[config.mk]
export PLATFORM = ihp-sg13g2
export DESIGN_NAME = vga_timing_gen_flat
export DESIGN_NICKNAME = d
export VERILOG_FILES = /design/src/rtl/vga_timing_gen_if.sv /design/src/rtl/vga_timing_gen.sv /design/src/flat_wrapper.sv
export SDC_FILE = /design/constraint.sdc
export NUM_CORES = 1
export LEC_CHECK = 0
export BUFFER_PORTS_ARGS = -buffer_cell sg13g2_buf_2
export CAP_MARGIN = 20
export CORE_AREA = 20 20 109 112
export CTS_BUF_LIST = sg13g2_buf_2 sg13g2_buf_4 sg13g2_buf_8
export CTS_CLUSTER_SIZE = 4
export DETAILED_ROUTE_END_ITERATION = 10
export DIE_AREA = 0 0 129 132
export PLACE_DENSITY = 0.79
export SLEW_MARGIN = 20
export SYNTH_ARGS = -nofsm -noshare
export SYNTH_HDL_FRONTEND = slang
export SYNTH_SLANG_ARGS = --single-unit
[constraint.sdc]
create_clock -name Clk -period 3.4 [get_ports Clk]
set_clock_uncertainty 0.15 [all_clocks]
set_input_delay 0.51 -clock Clk [delete_from_list [all_inputs] [get_ports Clk]]
set_output_delay 0.51 -clock Clk [all_outputs]
set_load 0.03 [all_outputs]
[src/rtl/vga_timing_gen_if.sv]
// Pixel-coordinate link between the VGA timing generator (master) and the colour mapper (slave).
// The mapper returns the colour for the current DrawX/DrawY on rgb_in.
interface vga_timing_gen_if;
  logic [9:0]  DrawX;
  logic [9:0]  DrawY;
  logic        frame_start;
  logic [23:0] rgb_in;

  modport master (
    output DrawX,
    output DrawY,
    output frame_start,
    input  rgb_in
  );

  modport slave (
    input  DrawX,
    input  DrawY,
    input  frame_start,
    output rgb_in
  );
endinterface

[src/rtl/vga_timing_gen.sv]
// 640x480@60 VGA timing from a 50 MHz clock, with the registered sync/blank/colour output stage.
// Build option VGA_TEST_PATTERN_EN adds a test_pattern input that replaces rgb_in with 8 colour bars.
module vga_timing_gen #(
  parameter int unsigned H_VISIBLE = 640,
  parameter int unsigned H_FP      = 16,
  parameter int unsigned H_SYNC    = 96,
  parameter int unsigned H_BP      = 48,
  parameter int unsigned V_VISIBLE = 480,
  parameter int unsigned V_FP      = 10,
  parameter int unsigned V_SYNC    = 2,
  parameter int unsigned V_BP      = 33
) (
  input  logic                   Clk,
  input  logic                   Reset_n,
  vga_timing_gen_if.master       pix,
`ifdef VGA_TEST_PATTERN_EN
  input  logic                   test_pattern,
`endif
  output logic                   VGA_CLK,
  output logic                   VGA_HS,
  output logic                   VGA_VS,
  output logic                   VGA_BLANK_N,
  output logic                   VGA_SYNC_N,
  output logic [7:0]             VGA_R,
  output logic [7:0]             VGA_G,
  output logic [7:0]             VGA_B
);

  localparam logic [9:0] H_LAST     = 10'(H_VISIBLE + H_FP + H_SYNC + H_BP - 1);
  localparam logic [9:0] V_LAST     = 10'(V_VISIBLE + V_FP + V_SYNC + V_BP - 1);
  localparam logic [9:0] H_VIS      = 10'(H_VISIBLE);
  localparam logic [9:0] V_VIS      = 10'(V_VISIBLE);
  localparam logic [9:0] HS_START   = 10'(H_VISIBLE + H_FP);
  localparam logic [9:0] HS_END     = 10'(H_VISIBLE + H_FP + H_SYNC);
  localparam logic [9:0] VS_START   = 10'(V_VISIBLE + V_FP);
  localparam logic [9:0] VS_END     = 10'(V_VISIBLE + V_FP + V_SYNC);

  logic        pix_en;
  logic [9:0]  hc;
  logic [9:0]  vc;
  logic        h_last;
  logic        v_last;
  logic        hs_d;
  logic        vs_d;
  logic        vis_d;
  logic [23:0] pix_rgb;
  logic        frame_start_q;

  assign h_last = (hc == H_LAST);
  assign v_last = (vc == V_LAST);

  assign pix.DrawX       = hc;
  assign pix.DrawY       = vc;
  assign pix.frame_start = frame_start_q;
  assign VGA_SYNC_N      = 1'b0;

  // Pixel enable every second Clk; VGA_CLK trails it by one Clk so it rises with each counter step.
  always_ff @(posedge Clk or negedge Reset_n) begin
    if (!Reset_n) begin
      pix_en  <= 1'b0;
      VGA_CLK <= 1'b0;
    end else begin
      pix_en  <= ~pix_en;
      VGA_CLK <= pix_en;
    end
  end

  always_ff @(posedge Clk or negedge Reset_n) begin
    if (!Reset_n) begin
      hc <= '0;
      vc <= '0;
    end else if (pix_en) begin
      if (h_last) begin
        hc <= '0;
        vc <= v_last ? '0 : vc + 10'd1;
      end else begin
        hc <= hc + 10'd1;
      end
    end
  end

  // Pulse marks the edge where the counters land on (0,0); the post-reset start does not count.
  always_ff @(posedge Clk or negedge Reset_n) begin
    if (!Reset_n) begin
      frame_start_q <= 1'b0;
    end else begin
      frame_start_q <= pix_en && h_last && v_last;
    end
  end

  assign hs_d  = !((hc >= HS_START) && (hc < HS_END));
  assign vs_d  = !((vc >= VS_START) && (vc < VS_END));
  assign vis_d = (hc < H_VIS) && (vc < V_VIS);

`ifdef VGA_TEST_PATTERN_EN
  localparam logic [9:0] BAR_W = 10'(H_VISIBLE / 8);

  logic [2:0]  bar;
  logic [23:0] bar_rgb;

  // Bar order white, yellow, cyan, green, magenta, red, blue, black falls out of the index bits.
  assign bar     = 3'(hc / BAR_W);
  assign bar_rgb = {{8{~bar[1]}}, {8{~bar[2]}}, {8{~bar[0]}}};
  assign pix_rgb = test_pattern ? bar_rgb : pix.rgb_in;
`else
  assign pix_rgb = pix.rgb_in;
`endif

  // Single output register stage keeps sync, blank and colour aligned one pixel behind the counters.
  always_ff @(posedge Clk or negedge Reset_n) begin
    if (!Reset_n) begin
      VGA_HS      <= 1'b1;
      VGA_VS      <= 1'b1;
      VGA_BLANK_N <= 1'b0;
      VGA_R       <= '0;
      VGA_G       <= '0;
      VGA_B       <= '0;
    end else if (pix_en) begin
      VGA_HS      <= hs_d;
      VGA_VS      <= vs_d;
      VGA_BLANK_N <= vis_d;
      VGA_R       <= vis_d ? pix_rgb[23:16] : 8'h00;
      VGA_G       <= vis_d ? pix_rgb[15:8]  : 8'h00;
      VGA_B       <= vis_d ? pix_rgb[7:0]   : 8'h00;
    end
  end

endmodule

[src/flat_wrapper.sv]
// flat-port wrapper written by rule: the top's interface ports become plain ports
module vga_timing_gen_flat 
#(
  parameter int unsigned H_VISIBLE = 640,
  parameter int unsigned H_FP      = 16,
  parameter int unsigned H_SYNC    = 96,
  parameter int unsigned H_BP      = 48,
  parameter int unsigned V_VISIBLE = 480,
  parameter int unsigned V_FP      = 10,
  parameter int unsigned V_SYNC    = 2,
  parameter int unsigned V_BP      = 33
)
  (Clk, Reset_n, VGA_CLK, VGA_HS, VGA_VS, VGA_BLANK_N, VGA_SYNC_N, VGA_R, VGA_G, VGA_B, pix_DrawX, pix_DrawY, pix_frame_start, pix_rgb_in);
  vga_timing_gen_if pix_i ();
  input  logic Clk;
  input  logic Reset_n;
  output logic VGA_CLK;
  output logic VGA_HS;
  output logic VGA_VS;
  output logic VGA_BLANK_N;
  output logic VGA_SYNC_N;
  output logic [7:0] VGA_R;
  output logic [7:0] VGA_G;
  output logic [7:0] VGA_B;
  output wire logic [$bits(pix_i.DrawX)-1:0] pix_DrawX;
  output wire logic [$bits(pix_i.DrawY)-1:0] pix_DrawY;
  output wire logic [$bits(pix_i.frame_start)-1:0] pix_frame_start;
  input wire logic [$bits(pix_i.rgb_in)-1:0] pix_rgb_in;
  assign pix_DrawX = pix_i.DrawX;
  assign pix_DrawY = pix_i.DrawY;
  assign pix_frame_start = pix_i.frame_start;
  assign pix_i.rgb_in = pix_rgb_in;
  vga_timing_gen #(.H_VISIBLE(H_VISIBLE), .H_FP(H_FP), .H_SYNC(H_SYNC), .H_BP(H_BP), .V_VISIBLE(V_VISIBLE), .V_FP(V_FP), .V_SYNC(V_SYNC), .V_BP(V_BP)) u_core (.Clk(Clk), .Reset_n(Reset_n), .pix(pix_i), .VGA_CLK(VGA_CLK), .VGA_HS(VGA_HS), .VGA_VS(VGA_VS), .VGA_BLANK_N(VGA_BLANK_N), .VGA_SYNC_N(VGA_SYNC_N), .VGA_R(VGA_R), .VGA_G(VGA_G), .VGA_B(VGA_B));
endmodule
# Yosys cells after proc, flatten, opt, wreduce, memory -nomap -nowiden
# Index checks and enable logic that the tools add are counted.
# W data, S select, Z words.
# word_totals
output_inout_bits,50
regBits,50
input_bits,26
# op_classes
n_reduce_logical,8
eq_ne,2
n_bitwise,1
add_sub_neg,2
order_cmp,6
muxes,5
# ops
cell,count
$mux W8,3
$add A10 B1 Y10 const B,2
$eq A10 B10 Y1 const B,2
$lt A10 B10 Y1 const B,2
$lt A10 B9 Y1 const B,2
$mux W10,2
$ge A10 B10 Y1 const B,1
$ge A10 B9 Y1 const B,1
$logic_and A1 B1 Y1,5
$logic_not A1 Y1,2
$reduce_and A2 Y1,1
$not A1 Y1,1

# Depth between registers and ports, before layout
# logic_depth
word_depth,3
mapped_depth,6

# Worst setup path after synthesis
# OpenSTA, ideal clock, no wires.
# synth_timing
path_type,reg2reg
startpoint,register u_core.vc[1] (netlist: u_core.pix.DrawY[1])
endpoint,register u_core.vc[7] (netlist: u_core.pix.DrawY[7])
t_arrival_ns,1.039
setup_time_ns,0.127
path_stages_with_launch,6
path_slack_ns,2.084
cell_sequence,dfrbpq_1 and3_1 nand3_1 or4_1 nor3_2 xor2_1
# synth_between
elab_chain_cells,2
word_cells_on_any_way,3
cone_classes,1 x add/sub; 1 x eq/ne; 1 x mux
# synth_rtl
item,line_no,text
start: declaration,vga_timing_gen.sv:40,logic [9:0] vc;
start signal: assignment,vga_timing_gen.sv:75,vc <= v_last ? '0 : vc + 10'd1;
$add A10 B1 Y10 or $eq A10 B10 Y1 (tied branches),"vga_timing_gen.sv:75, vga_timing_gen.sv:50",
$mux W10 (*),vga_timing_gen.sv:75,
# Every way passes the cells marked *; elsewhere a longest branch is shown, timed or not.
# A chain may end at the register's enable or synchronous reset.

# Worst setup path in the final report
# layout_timing
startpoint,register u_core.hc[8] (netlist: u_core.pix.DrawX[8])
endpoint,register u_core.VGA_R[6]
# layout_between
elab_chain_cells,3
# layout_rtl
item,line_no,text
start: declaration,vga_timing_gen.sv:39,logic [9:0] hc;
start signal: assignment,vga_timing_gen.sv:77,hc <= hc + 10'd1;
$lt A10 B10 Y1,vga_timing_gen.sv:93,assign vis_d = (hc < H_VIS) && (vc < V_VIS);
$logic_and A1 B1 Y1,vga_timing_gen.sv:93,
$mux W8,vga_timing_gen.sv:122,VGA_R <= vis_d ? pix_rgb[23:16] : 8'h00;
end signal: assignment,vga_timing_gen.sv:122,
end: declaration,vga_timing_gen.sv:24,"output logic [7:0] VGA_R,"
# No other way between the ends.

==> reports/metrics.yaml <==
outcome:
  status: "finished clean"
worst_setup_path:
  reg2reg_depth: 7
  worstPathRequired_ns: 3.37
  cp-end-kind: "register"
  arrival_ns: 1.56
  cp_max_fo: 8
  crit_type: "reg -> reg"
  rr_startpoint: "u_core.pix.DrawX[8]$_DFFE_PN0P_"
  r2r_setup_slack_ns: 1.80
  start_kind: "register"
  rr_endpoint: "u_core.VGA_R[6]$_DFFE_PN0P_"
floorplan:
  die_x_um: 129
  num_rows: 23
  dieHeight_um: 132
  die_area_sq_um: 17000
  boundaryPins: 76
  nWellTaps: 0
  start_util: 0.498
  fp.coreArea_sq_um: 7720
routing:
  wl_mm: 7.74
  metal3_length_mm: 4.06
  drc_errors: 0
  first_iter_violations: 78
  dr.pass1.iters: 4
  viasPerCell: 5.75
  vias: 1690
  wl_per_cell_um: 26.3
  ant_nets: 0
  wl_metal2_mm: 3.61
  dr_wl_metal4_um: 78
logic_synthesis:
  synthTopCellsByArea: "dfrbpq_1 64%, a22oi_1 7.3%, inv_1 4.7%"
  yosysMostFrequentCell: "dfrbpq_1"
  syn_inst: 197
  yosys-top-cells-count: "50 x dfrbpq_1, 33 x inv_1, 26 x a22oi_1"
  yosysTopAreaCell: "dfrbpq_1"
  synthFlopType: "dfrbpq_1"
  syn_nets: 223
  yosysUniqueCellTypes: 29
  ys_seq_area_frac: 0.638
  syn_area_sq_um: 3840
  synth.top_cell.area_share: 0.638
  yosys_warnings: 1
  ys_ff_latch: 50
  synth.avg_cell_area_sq_um: 19.5
cells_and_area:
  diodes: 0
  stdcell_area_sq_um: 4720
  register_area_sq_um: 2450
  n_fill_cell: 396
  multi_input_area_sq_um: 1130
  drive_gt1_frac: 0.296
  fin_nets: 316
  area_delta_synth_final_pct: 22.8
timing:
  fin_crit_ns: 1.60
  slew_viol_final: 0
  finalHoldViolations: 0
  setup-violations-final: 0
  rsz0062_at_grt: "false"
  clock.fmax_mhz: 627
  tightest_slew_ns: 0.309
  period_share: 0.469
  setup_tns_ns: 0
  setup_ws_ns: 1.80
  relSlewSlack: 0.877
  drv_fanout: 0
global_routing:
  track_usage: 0.0619
  antenna_found_initial: 0
  grt_start_max_net_pins: 9
  grt_pass1_wl_mm: 11.5
  grt_pass1_vias: 1806
  grt-ovfl-total: 0
hold_path:
  holdPathStages: 0
  hp-start: "u_core.pix_en$_DFF_PN0_"
  hp-class: "reg -> reg"
  hold_end: "u_core.VGA_CLK$_DFF_PN0_"
clock_network:
  cts.repair.resized: 0
  numCtsBuffers: 9
  path_clk_slew_ns: 0.05
  cts_hold_buf: 0
  clock_latency_ns: 0.24
  cts.sink_count: 50
  clockBufferDepth: 2
  postCtsSetupBuffers: 0
  cts_tree: "built"
  cts-root-buf: "buf_4"
  htreeDepth: 3
placed_design:
  dp_hpwl_mm: 6.19
  post_dp_cell_area_sq_um: 4560
  dpl_worst_slack_ns: 1.84
  gp_congestion: 0.498
  place.port_buffers: 74
pwr:
  power.density_nw_per_um2: 228
  ir_drop_mv: 1.76
  p_leak_nw: 216
job:
  drv_cap: 0
[layout by cell type, fill, tap and decap left out, types with 3 or more instances in the layout]
cell type | synthesis | final
nand2_1 | 8 | 8
xnor2_1 | 10 | 10
a21oi_1 | 3 | 3
a21o_1 | 3 | 3
xor2_1 | 4 | 4
nor4_1 | 4 | 4
buf_4 | 0 | 9
buf_1 | 7 | 16
dfrbpq_1 | 50 | 50
nand3_1 | 8 | 8
a22oi_1 | 26 | 26
nor3_1 | 5 | 5
o21ai_1 | 9 | 9
inv_1 | 33 | 39
nand4_1 | 3 | 3
nor2_1 | 4 | 4
buf_2 | 0 | 74
[worst max-delay path, cell delays in order, from the launching register on]
cell and delay [ns]:
dfrbpq_1 0.23, o21ai_1 0.11, and4_1 0.26, buf_1 0.17
buf_1 0.19, buf_1 0.21, a22oi_1 0.10, inv_1 0.04
[final cells by class]
class | instances | share of cell area
sequential | 50 | 0.519
multi-input combinational | 105 | 0.240
timing repair buffer | 90 | 0.167
inverter | 33 | 0.0381
clock buffer | 9 | 0.0277
clock inverter | 6 | 0.00692
tie | 1 | 0.00154
[metal layers]
layer	share of wire	vias to the layer above	track usage
Metal3	0.52	18	0.115
Metal5	0	-	0
Metal1	-	903	-
Metal4	0.010	0	0
Metal2	0.47	769	0.133
[stage by stage]
| step | cells | util | hold WS [ns] | power (W) |
|---|---|---|---|---|
| after floorplan | 197 | - | 0.0618 | 0.000824 |
| after global placement | 279 | 0.590 | 0.108 | 0.000855 |
| after detailed placement | 279 | 0.590 | 0.120 | 0.000856 |
| after CTS | 294 | 0.611 | 0.131 | 0.00108 |
| after global routing | 294 | 0.611 | 0.148 | 0.00111 |
| final | 294 | 0.611 | 0.128 | 0.00108 |
[logic make-up (layout without fill, tap and decap cells)]
family / after synthesis / in the layout / synth area share
flip-flops: 50 / 50 / 0.638
AND/OR/NAND/NOR: 50 / 50 / 0.130
AO/OA/AOI/OAI: 41 / 41 / 0.112
buffers and inverters: 41 / 138 / 0.0661
XOR/XNOR: 14 / 14 / 0.0529
other: 1 / 1 / 0.00189
[registers in the layout, summed over array words and instances, names as in the netlist]
signal / count
u_core.pix.DrawX: 10
u_core.pix.DrawY: 10
u_core.VGA_B: 8
u_core.VGA_G: 8
u_core.VGA_R: 8
u_core.VGA_BLANK_N: 1
u_core.VGA_CLK: 1
u_core.VGA_HS: 1
u_core.VGA_VS: 1
u_core.pix.frame_start: 1
u_core.pix_en: 1
[report_power, final]
part	switching, W	internal (W)
Combinational	0.0000321	0.0000190
Clock	0.000128	0.000103
Sequential	0.00000446	0.000790
Total	0.000165	0.000912
[worst max-delay path by stage]
stage	start	to	slack, ns	cells past startpoint
floorplan	u_core.pix.DrawY[1]$_DFFE_PN0P_	u_core.pix.DrawY[7]$_DFFE_PN0P_	2.08	5
global placement	Reset_n	u_core.VGA_G[4]$_DFFE_PN0P_	1.92	4
detailed placement	u_core.pix.DrawX[8]$_DFFE_PN0P_	u_core.VGA_R[6]$_DFFE_PN0P_	1.84	7
CTS	u_core.pix.DrawX[8]$_DFFE_PN0P_	u_core.VGA_R[6]$_DFFE_PN0P_	1.82	7
global route	u_core.pix.DrawY[5]$_DFFE_PN0P_	u_core.VGA_R[4]$_DFFE_PN0P_	1.68	7
finish	u_core.pix.DrawX[8]$_DFFE_PN0P_	u_core.VGA_R[6]$_DFFE_PN0P_	1.80	7
Note: power is estimated with default switching activity, not from simulation.
